$ cat src/rtl/booth_mult_seq.sv
// Sequential radix-2 Booth multiplier: one add/sub-and-shift step per clock,
// runtime signed/unsigned mode, start/done handshake, 2*WIDTH-bit product.
module booth_mult_seq #(
    parameter int  WIDTH = 16,
    localparam int CNT_W = $clog2(WIDTH + 2)
) (
    input  logic               clk,
    input  logic               rst_n,
    input  logic               start,
    input  logic               is_signed,
    input  logic [WIDTH-1:0]   op_a_in,
    input  logic [WIDTH-1:0]   op_b_in,
    output logic               ready,
    output logic               done,
    output logic [2*WIDTH-1:0] product,
    output logic [1:0]         dbg_state
);

    localparam int EW = WIDTH + 1;
    localparam int AW = WIDTH + 2;

    typedef enum logic [1:0] {
        IDLE = 2'd0,
        CALC = 2'd1,
        DONE = 2'd2
    } state_t;

    state_t             state_q, state_d;
    logic [AW-1:0]      a_q, a_d;
    logic [EW-1:0]      q_q, q_d;
    logic [EW-1:0]      m_q, m_d;
    logic               qm1_q, qm1_d;
    logic [CNT_W-1:0]   cnt_q, cnt_d;
    logic [2*WIDTH-1:0] product_q, product_d;

    logic [EW-1:0]      ext_a, ext_b;
    logic [AW-1:0]      m_sext;
    logic [AW-1:0]      sum;

    // In unsigned mode the extra top bit is zero, so the signed Booth core
    // multiplies both operand kinds without special cases.
    assign ext_a  = {is_signed & op_a_in[WIDTH-1], op_a_in};
    assign ext_b  = {is_signed & op_b_in[WIDTH-1], op_b_in};
    assign m_sext = {m_q[EW-1], m_q};

    always_ff @(posedge clk or negedge rst_n) begin
        if (!rst_n) begin
            state_q   <= IDLE;
            a_q       <= '0;
            q_q       <= '0;
            m_q       <= '0;
            qm1_q     <= 1'b0;
            cnt_q     <= '0;
            product_q <= '0;
        end else begin
            state_q   <= state_d;
            a_q       <= a_d;
            q_q       <= q_d;
            m_q       <= m_d;
            qm1_q     <= qm1_d;
            cnt_q     <= cnt_d;
            product_q <= product_d;
        end
    end

    always_comb begin
        state_d   = state_q;
        a_d       = a_q;
        q_d       = q_q;
        m_d       = m_q;
        qm1_d     = qm1_q;
        cnt_d     = cnt_q;
        product_d = product_q;
        sum       = a_q;

        case (state_q)
            IDLE, DONE: begin
                if (start) begin
                    m_d     = ext_a;
                    q_d     = ext_b;
                    a_d     = '0;
                    qm1_d   = 1'b0;
                    cnt_d   = '0;
                    state_d = CALC;
                end else if (state_q == DONE) begin
                    state_d = IDLE;
                end
            end
            CALC: begin
                case ({q_q[0], qm1_q})
                    2'b01:   sum = a_q + m_sext;
                    2'b10:   sum = a_q - m_sext;
                    default: sum = a_q;
                endcase
                a_d   = {sum[AW-1], sum[AW-1:1]};
                q_d   = {sum[0], q_q[EW-1:1]};
                qm1_d = q_q[0];
                cnt_d = cnt_q + CNT_W'(1);
                // Low 2*WIDTH bits of the post-shift {A, Q}.
                if (cnt_q == CNT_W'(WIDTH)) begin
                    product_d = {a_d[WIDTH-2:0], q_d};
                    state_d   = DONE;
                end
            end
            default: state_d = IDLE;
        endcase
    end

    assign ready     = (state_q == IDLE) || (state_q == DONE);
    assign done      = (state_q == DONE);
    assign product   = product_q;
    assign dbg_state = state_q;

endmodule

$ cat config.mk
export PLATFORM = ihp-sg13g2
export DESIGN_NAME = booth_mult_seq
export DESIGN_NICKNAME = d
export VERILOG_FILES = /design/src/rtl/booth_mult_seq.sv
export SDC_FILE = /design/constraint.sdc
export NUM_CORES = 1
export LEC_CHECK = 0
export BUFFER_PORTS_ARGS = -buffer_cell sg13g2_buf_2
export CORE_UTILIZATION = 35
export CTS_BUF_LIST = sg13g2_buf_2 sg13g2_buf_4 sg13g2_buf_8
export CTS_CLUSTER_SIZE = 4
export DETAILED_ROUTE_END_ITERATION = 10
export GPL_TIMING_DRIVEN = 1
export PLACE_DENSITY = 0.54
export SETUP_SLACK_MARGIN = 0.2
export SYNTH_ARGS = -nofsm -noshare
export SYNTH_HDL_FRONTEND = slang
export SYNTH_SLANG_ARGS = --single-unit
$ cat constraint.sdc
create_clock -name clk -period 2.1 [get_ports clk]
set_input_delay 0.525 -clock clk [delete_from_list [all_inputs] [get_ports clk]]
set_output_delay 0.525 -clock clk [all_outputs]
set_load 0.01 [all_outputs]
==> summary.txt, run 1 <==
Run status
  – Outcome: finished with violations
  – Violated checks: fanout limit, setup timing

STA
  – Final setup violation count: 2
  – Worst setup margin: -32.6 ps
  – Clk_skew: 14.1 ps
  – Max-slew headroom: 0.865
  – Min Tclk post-route: 2130 ps
  – Hold Fails Final Rpt: 0
  – Pins Over Slew Limit: 0
  – Final Cycle Share: 1.02
  – F_max: 0.469 GHz
  – Tightest Pin Transition: 338 ps
  – Max-fanout violation count: 1
  – Setup TNS: -52.7 ps
  – RSZ-0062 raised after global routing: yes

CTS
  – Clock tree sinks: 91
  – TritonCTS clock tree: done
  – CTS clk-pin slew, worst paths: 30 ps
  – Clock Latency Late Sink: 240 ps
  – Cts hold-fix bufs: 0
  – Clock Tree Buf Depth: 2
  – H-Tree Depth: 4
  – CTS Root Cell: buf_8
  – TritonCTS Buffers: 17

Cells and area
  – Share of post-route cells with drive strength above 1: 0.199
  – Synth-to-layout area growth: 18.3%
  – Nets: 812
  – # fillers: 1676
  – Number of antenna cells inserted: 0
  – Util after Layout: 0.426

Setup path
  – CP startpoint kind: register
  – Crit path required time: 2210 ps
  – CP peak stage delay: 210 ps
  – CP arrival: 2240 ps
  – R2R setup slack: -30 ps
  – Crit-path cells: nor4_2 > buf_2 > buf_1 > nor4_2 > nor4_2 > and3_1 > a21oi_2 > and3_2 > o21ai_1 > buf_2 > a21oi_2 > buf_2 > xnor2_1 > nor2_2 > xnor2_1 > a21oi_1
  – Worst setup EP type: register
  – Crit path depth: 16
  – CP top delay family: simple AND/OR/NAND/NOR gates
  – Crit path buffers/inverters: 4
  – R2R cell count: 16
  – CP max-delay cell: nor4_2
  – RR Startpoint: m_q[3]
  – CP Max Fanout: 4
  – Critical path endpoint: product[26]
  – Reg-to-reg endpoint: product[26]
  – Type of the worst setup path: reg2reg
  – CP Launch Point: m_q[3]

Logic synthesis
  – Synthesis Warnings: 1
  – Primary FF master, synth: dfrbpq_1
  – Mapped Cells: 621
  – Net Count, Synth: 657
  – Syn avg cell area: 15.7 µm²
  – Mapped Area: 0.00976 mm²
  – Register bit count reported by yosys: 91
  – Register area share after synthesis: 0.457
  – Yosys cell types: 36

Floorplanning
  – Row count: 43
  – Core Region: 0.0271 mm²
  – Initial Utilization: 0.360
  – I/O pins: 72
  – Tap Count: 0
  – Die ar.: 0.0408 mm²
  – Chip height: 202 µm
  – Die X: 202 µm

Place
  – DPL Wire Length: 15500 µm
  – Routability congestion estimate: 0.518
  – PortBufs: 71

Routing
  – Final wirelength: 20000 µm
  – ANT nets after route: 0
  – TritonRoute pass-1 iters: 4
  – DR vias/cell: 6.11
  – DR iter-0 viols: 261
  – DRC: 0
  – Routed len/inst: 25.3 µm
  – DR vias: 4818

GRT
  – Largest net degree at the start of global routing: 17
  – Total GRT Usage: 0.0654
  – Number of global-route vias before repair: 5016
  – Initial antenna violation count: 0
  – First-pass GRT wire length: 31400 µm
  – Total grt overflow: 0

Run
  – Max-cap violations: 0

Worst hold path
  – Hold Path Class: reg2reg
metrics by stage:
step / cell area [µm²] / hold WS, ps / std cells / setup WS [ps]
floorplan: 9760 / 272 / 621 / 52.1
global placement: 10700 / 286 / 739 / -45.1
detailed placement: 10700 / 292 / 739 / -57.3
CTS: 11300 / 301 / 782 / 43.7
global route: 11500 / 315 / 789 / -183
finish: 11500 / 298 / 789 / -32.6
sequential cells by signal (all words and copies together) (netlist names):
name and flops:
product 32, a_q 17, m_q 17, q_q 17, cnt_q 5, dbg_state 2
qm1_q 1
layout by cell type, fill, tap and decap left out, drive strengths merged:
cell type  Yosys  layout
buf           49     212
o21ai         64      64
a221oi         5       5
and4           3       3
nor3          11      11
mux2          32      32
and3           7       7
or4            4       4
nor4           9       9
or3            5       5
nand4          6       6
nand3b         3       3
nand2         69      69
nand3         21      21
nor2b          6       6
nor2          59      59
xor2           7       7
a21o           9       9
xnor2         35      35
a22oi         11      11
a21oi         64      64
dfrbpq        91      91
inv           20      25
and2          21      21
or2            6       6
nand2b         4       4
cell type report:
class	instances	area (µm²)	share of cell area
Clock buffer	27	492	0.0426
Clock inverter	5	27.2	0.00236
Inverter	20	109	0.00943
Multi-Input combinational cell	461	4850	0.420
Sequential cell	91	4470	0.387
Timing Repair Buffer	185	1610	0.139
logic make-up after synthesis:
group           count (synthesis)  synth area share
compound gates                153             0.151
buf+inv                        69            0.0573
flops                          91             0.457
simple gates                  234             0.213
mux                            32            0.0595
xor+xnor                       42            0.0625
worst min path at each step:
stage | from | end | slack, ps | depth (start not counted)
final | q_q[4] | q_q[3] | 300 | 2
after global routing | product[26] | product[26] | 310 | 2
after CTS | q_q[4] | q_q[3] | 300 | 2
after detailed placement | q_q[9] | q_q[8] | 290 | 2
after global placement | q_q[5] | q_q[4] | 290 | 2
after floorplan | q_q[15] | q_q[14] | 270 | 2
timing repair:
action | CTS | global route
endpoints found under the setup margin | 20 | 22
setup buffers | 11 | 7
resized for setup | 12 | 29
hold endpoints to repair | 0 | 0
pin swaps | 12 | 30
cell usage after synthesis, types with 2 or more instances:
cell	count	area, µm²
a21o_1	9	114
a21oi_1	63	572
a221oi_1	5	72.6
a22oi_1	11	119
and2_1	21	191
and3_1	7	88.9
and4_1	3	43.5
buf_1	37	269
buf_2	6	54.4
buf_4	4	58.1
dfrbpq_1	91	4460
inv_1	20	109
mux2_1	32	581
nand2_1	68	494
nand2b_1	4	36.3
nand3_1	21	191
nand3b_1	3	38.1
nand4_1	6	65.3
nor2_1	58	421
nor2b_1	6	54.4
nor3_1	9	81.6
nor3_2	2	32.7
nor4_1	5	54.4
nor4_2	4	87.1
o21ai_1	64	581
or2_1	6	54.4
or3_1	4	50.8
or4_1	4	58.1
xnor2_1	35	508
xor2_1	7	102
routing by layer:
| metal | wire length, µm | up-vias | global-route usage | part of all wire |
|---|---|---|---|---|
| Metal1 | - | 2532 | - | - |
| Metal2 | 10200 | 2189 | 0.155 | 0.51 |
| Metal3 | 9330 | 95 | 0.111 | 0.47 |
| Metal4 | 428 | 2 | 0.000433 | 0.021 |
| Metal5 | 8 | - | 0 | 0.00040 |
worst reg2reg max path, stage delays in order (launching register included):
cell,delay (ps)
dfrbpq_2,180
nor4_2,130
buf_2,120
buf_1,80
nor4_2,40
nor4_2,210
and3_1,180
a21oi_2,70
and3_2,120
o21ai_1,150
buf_2,120
a21oi_2,90
buf_2,100
xnor2_1,100
nor2_2,70
xnor2_1,150
a21oi_1,90
Power of run 1 is not shown: default switching activity piles up to over one toggle a cycle in this logic, so the estimate is an artifact.
==> run 2: changes to the inputs <==
Settings changed: CORE_ASPECT_RATIO set to 1.2, CORE_UTILIZATION 35 to 50, PLACE_DENSITY 0.54 to 0.73.
==> run 2 against run 1 <==
The run ends with fanout limit unresolved. Critical path depth unchanged. Worst hold slack got worse by 1.7 ps. Final cell count decreased by 0.25%. Non-clock buffer count fell by 2. Worst setup slack improved by 67 ps. Highest routed layer unchanged. Clock skew shrank 6.5 ps. Fmax increased by 3.2%.
==> summary.txt, run 2 (synthesis results as in run 1) <==
Run status
  – Outcome: finished with violations
  – Violated checks: fanout limit

CTS
  – Cts hold-fix bufs: 0 (unchanged)
  – Clock tree sinks: 91 (unchanged)
  – Clock Latency Late Sink: 240 ps (about the same)
  – TritonCTS clock tree: done
  – CTS Root Cell: buf_8
  – H-Tree Depth: 4 (unchanged)
  – Clock Tree Buf Depth: 2 (unchanged)
  – CTS clk-pin slew, worst paths: 30 ps (about the same)
  – TritonCTS Buffers: 17 (unchanged)

Routing
  – TritonRoute pass-1 iters: 5 (+1)
  – Routed len/inst: 24.7 µm (-2.5%)
  – DR vias: 4946 (+2.7%)
  – Final wirelength: 19400 µm (-2.8%)
  – ANT nets after route: 0 (unchanged)
  – DR vias/cell: 6.28 (+2.9%)
  – DR iter-0 viols: 304 (+16%)
  – DRC: 0 (unchanged)

Floorplanning
  – I/O pins: 72 (unchanged)
  – Die X: 163 µm (-20%)
  – Row count: 40 (-7.0%)
  – Chip height: 188 µm (-6.9%)
  – Initial Utilization: 0.507 (+0.147)
  – Die ar.: 0.0306 mm² (-25%)
  – Tap Count: 0 (unchanged)
  – Core Region: 0.0192 mm² (-29%)

STA
  – Final Cycle Share: 0.984 (-0.0318)
  – Final setup violation count: 0 (-2)
  – Hold Fails Final Rpt: 0 (unchanged)
  – F_max: 0.484 GHz (+3.2%)
  – Setup TNS: 0 ps (+52.7 ps)
  – Tightest Pin Transition: 370 ps (+32.0 ps)
  – Clk_skew: 7.53 ps (-6.53 ps)
  – Pins Over Slew Limit: 0 (unchanged)
  – RSZ-0062 raised after global routing: yes
  – Max-slew headroom: 0.853 (-0.0128)
  – Max-fanout violation count: 1 (unchanged)
  – Min Tclk post-route: 2070 ps (-66.9 ps)

Place
  – DPL Wire Length: 14800 µm (-4.5%)
  – Inst Count DP: 734 (-0.68%)
  – Routability congestion estimate: 0.525 (+1.3%)
  – PortBufs: 71 (unchanged)

Setup path
  – Worst setup EP type: register
  – CP Max Fanout: 4 (unchanged)
  – Crit path required time: 2210 ps (about the same)
  – CP arrival: 2170 ps (-70 ps)
  – CP startpoint kind: register
  – Type of the worst setup path: reg2reg

Cells and area
  – Final cell count without fillers: 787 (-0.25%)
  – Nets: 810 (-0.25%)
  – Max reg flops: 32 (unchanged)
  – Share of post-route cells with drive strength above 1: 0.192 (-0.00712)
  – Synth-to-layout area growth: 18.0%
  – Leading cell type in the layout, fill and taps excluded: buf_2
  – Number of antenna cells inserted: 0 (unchanged)
  – Most frequent cells in the layout: buf_2, buf_1, dfrbpq_1

Worst hold path
  – Hold Path Class: reg2reg

GRT
  – Total GRT Usage: 0.0864 (+0.0209)
  – First-pass GRT wire length: 30700 µm (-2.2%)
  – Number of global-route vias before repair: 4834 (-3.6%)
  – Total grt overflow: 0 (unchanged)
  – Largest net degree at the start of global routing: 17 (unchanged)
  – Initial antenna violation count: 0 (unchanged)

Run
  – Max-cap violations: 0 (unchanged)
[run 2: cell types whose count changed in the layout (fill, tap and decap cells not counted), sizes merged]
cell,previous run,this run
buf,212,210
[run 2: per-layer routing]
layer | track usage | wire length [µm] | vias to the layer above
Metal2 | 0.221 | 10200 | 2237
Metal1 | - | - | 2524
Metal4 | 0.000438 | 946 | 2
Metal5 | 0 | 15 | -
Metal3 | 0.132 | 8250 | 183
[run 2: area by class of cell]
class | count | area (µm²)
Fill cell | 1032 | 7720
Multi-Input combinational cell | 461 | 4830
Clock buffer | 27 | 492
Timing Repair Buffer | 183 | 1590
Sequential cell | 91 | 4460
Clock inverter | 5 | 27.2
Inverter | 20 | 109
[run 2: worst paths after layout]
kind	endpoint	depth (start not counted)	startpoint	slack, ps
max in group asynchronous	m_q[1]	4	rst_n	1060
worst min register to register	q_q[6]	2	q_q[7]	300
worst max-delay path	product[27]	16	m_q[0]	30
min in group asynchronous	product[4]	1	rst_n	500
worst max register to register	product[27]	16	m_q[0]	30
worst min-delay path	q_q[6]	2	q_q[7]	300
[run 2: per-stage QoR]
step	hold WS, ps	worst slack (ps)	utilization	area, µm²
3_5_place_dp	285	-74.8	0.554	10600
2_1_floorplan	272	52.1	-	9760
3_3_place_gp	286	28.9	0.554	10600
4_1_cts	296	89.0	0.592	11400
5_1_grt	303	-111	0.598	11500
6_report	296	34.3	0.598	11500
[run 2: critical path, stage by stage, from the launching register on]
cell	delay (ps)
dfrbpq_2	200
nor4_2	170
buf_2	140
buf_2	100
nor2_1	70
xnor2_1	130
and3_1	110
a21oi_2	70
and3_1	140
o21ai_1	70
buf_2	100
a21oi_2	110
a21oi_2	90
o21ai_1	140
buf_1	100
a21o_1	100
nand4_1	100
[run 2: timing repair]
| item | in CTS | in global routing |
|---|---|---|
| gates resized for setup | 23 | 10 |
| pin swaps | 22 | 23 |
| setup buffers | 12 | 9 |
| cloned | 0 | 0 |
| endpoints found under the setup margin | 23 | 24 |
Power of run 2 is left out for the same reason.
==> run 3: changes to the inputs <==
Settings changed: BUFFER_PORTS_ARGS -buffer_cell sg13g2_buf_2 to -buffer_cell sg13g2_buf_4.
==> run 3 against run 2 <==
The flow still finishes with violations (fanout limit). Core utilization grew 2.3 points. Register-to-register slack lost 30 ps. Routed wire length grew 3.5%. Final cell count grew 0.38%. Global-route usage grew 0.21 points. Critical path depth is the same. Sequential cell count is the same. Fmax shrank 1.5%. First-iteration DRC count shrank 13%. Worst hold slack lost 0.50 ps. Critical path type unchanged. Highest routed layer unchanged.
==> summary.txt, run 3 (synthesis results as in run 1) <==
Run status
  – Outcome: finished with violations
  – Violated checks: fanout limit

Floorplanning
  – Row count: 40 (unchanged)
  – Die ar.: 0.0306 mm² (unchanged)
  – Chip height: 188 µm (unchanged)
  – Tap Count: 0 (unchanged)
  – Core Region: 0.0192 mm² (unchanged)
  – Die X: 163 µm (unchanged)
  – Initial Utilization: 0.507 (unchanged)
  – I/O pins: 72 (unchanged)

Setup path
  – Crit-path cells: nor4_2 > buf_2 > buf_2 > buf_2 > nor2_2 > xnor2_1 > and3_1 > a21oi_2 > and3_1 > buf_2 > o21ai_1 > a21oi_2 > o21ai_1 > nand3_1 > xnor2_1 > o21ai_1
  – Worst setup EP type: register
  – CP max-delay cell: dfrbpq_2
  – CP arrival: 2190 ps (+20 ps)
  – CP top delay family: simple AND/OR/NAND/NOR gates
  – CP startpoint kind: register
  – Crit path required time: 2200 ps (about the same)
  – Crit path depth: 16 (unchanged)
  – R2R cell count: 16 (unchanged)
  – CP peak stage delay: 190 ps (about the same)
  – Crit path buffers/inverters: 4 (unchanged)
  – Type of the worst setup path: reg2reg
  – Crit path top cell by count: buf_2
  – CP Max Fanout: 5 (+1)

Routing
  – TritonRoute pass-1 iters: 5 (unchanged)
  – Metal4 WL: 940 µm (-0.63%)
  – WL Metal2: 10800 µm (+5.9%)
  – DR vias/cell: 6.26 (-0.40%)
  – DRC: 0 (unchanged)
  – Final wirelength: 20100 µm (+3.5%)
  – DR iter-0 viols: 264 (-13%)
  – ANT nets after route: 0 (unchanged)
  – Wire length on Metal3: 8320 µm (+0.80%)
  – DR vias: 4945 (-0.020%)
  – Routed len/inst: 25.5 µm (+3.1%)

STA
  – Hold Fails Final Rpt: 0 (unchanged)
  – Max-fanout violation count: 1 (unchanged)
  – Final setup violation count: 0 (unchanged)
  – Max-slew headroom: 0.844 (-0.00895)
  – Final Cycle Share: 0.999 (+0.0148)
  – Clk_skew: 10.6 ps (+3.12 ps)
  – F_max: 0.477 GHz (-1.5%)
  – Pins Over Slew Limit: 0 (unchanged)
  – RSZ-0062 raised after global routing: yes
  – Tightest Pin Transition: 392 ps (+22.4 ps)
  – Min Tclk post-route: 2100 ps (+31.2 ps)
  – Setup TNS: 0 ps (unchanged)

Cells and area
  – Util after Layout: 0.622 (+0.0233)
  – Most frequent cells in the layout: buf_1, dfrbpq_1, buf_4
  – Multi-input logic area: 0.00488 mm² (+0.94%)
  – Number of antenna cells inserted: 0 (unchanged)
  – Max reg flops: 32 (unchanged)
  – Synth-to-layout area growth: 22.6%
  – # fillers: 982 (-4.8%)
  – Nets: 813 (+0.37%)
  – Register area: 0.00447 mm² (about the same)
  – Leading cell type in the layout, fill and taps excluded: buf_1
  – Final cell count without fillers: 790 (+0.38%)
  – Share of post-route cells with drive strength above 1: 0.205 (+0.0132)

CTS
  – Clock Latency Late Sink: 240 ps (about the same)
  – H-Tree Depth: 4 (unchanged)
  – CTS clk-pin slew, worst paths: 30 ps (about the same)
  – Clock tree sinks: 91 (unchanged)
  – TritonCTS clock tree: done
  – TritonCTS Buffers: 17 (unchanged)
  – CTS Root Cell: buf_8
  – Clock Tree Buf Depth: 2 (unchanged)

Place
  – DPL Wire Length: 15500 µm (+4.4%)
  – Routability congestion estimate: 0.531 (+1.2%)
  – PortBufs: 71 (unchanged)
  – Inst Count DP: 731 (-0.41%)

GRT
  – Total grt overflow: 0 (unchanged)
  – First-pass GRT wire length: 31500 µm (+2.5%)
  – Number of global-route vias before repair: 4845 (+0.23%)
  – Total GRT Usage: 0.0885 (+0.00210)
  – Initial antenna violation count: 0 (unchanged)
  – Largest net degree at the start of global routing: 17 (unchanged)

Worst hold path
  – Hold Path Class: reg2reg
  – Min-Delay Path Depth: 2 (unchanged)

Run
  – Max-cap violations: 0 (unchanged)
[run 3: worst paths after layout]
kind	slack, ps	start	endpoint
max in group asynchronous	1030	rst_n	a_q[5]
min reg2reg	300	q_q[9]	q_q[8]
max reg2reg	3	m_q[3]	a_q[6]
max	3	m_q[3]	a_q[6]
min in group asynchronous	510	rst_n	q_q[5]
min	300	q_q[9]	q_q[8]
[run 3: cell type report]
| type | count | share of cell area |
|---|---|---|
| Clock buffer | 27 | 0.0411 |
| Clock inverter | 5 | 0.00228 |
| Inverter | 20 | 0.00926 |
| Multi-Input combinational cell | 461 | 0.408 |
| Sequential cell | 91 | 0.374 |
| Timing Repair Buffer | 186 | 0.166 |
[run 3: metal layers]
layer / GRT usage / vias to the layer above / part of all wire
Metal1: - / 2530 / -
Metal2: 0.229 / 2243 / 0.54
Metal3: 0.132 / 168 / 0.41
Metal4: 0.00307 / 4 / 0.047
Metal5: 0 / - / 0.0011
[run 3: what timing repair did]
item / 4_1_cts / 5_1_grt
pin swaps: 31 / 53
gates resized for setup: 22 / 27
hold buffers: 0 / 0
endpoints found under the setup margin: 23 / 23
setup buffers: 15 / 12
endpoints found under the hold margin: 0 / 0
[run 3: tightest hold or removal path: stages (launching register included)]
cell,delay [ps]
dfrbpq_1,190
nand2_1,40
o21ai_1,40
[run 3: per-stage QoR]
| stage | instance area [µm²] | setup slack (ps) | hold WS, ps |
|---|---|---|---|
| after floorplan | 9760 | 52.1 | 272 |
| after global placement | 11000 | 57.2 | 288 |
| after detailed placement | 11000 | -42.6 | 289 |
| after CTS | 11800 | 20.8 | 298 |
| after global routing | 12000 | -148 | 326 |
| final | 12000 | 3.08 | 296 |
Power of run 3 is left out for the same reason.
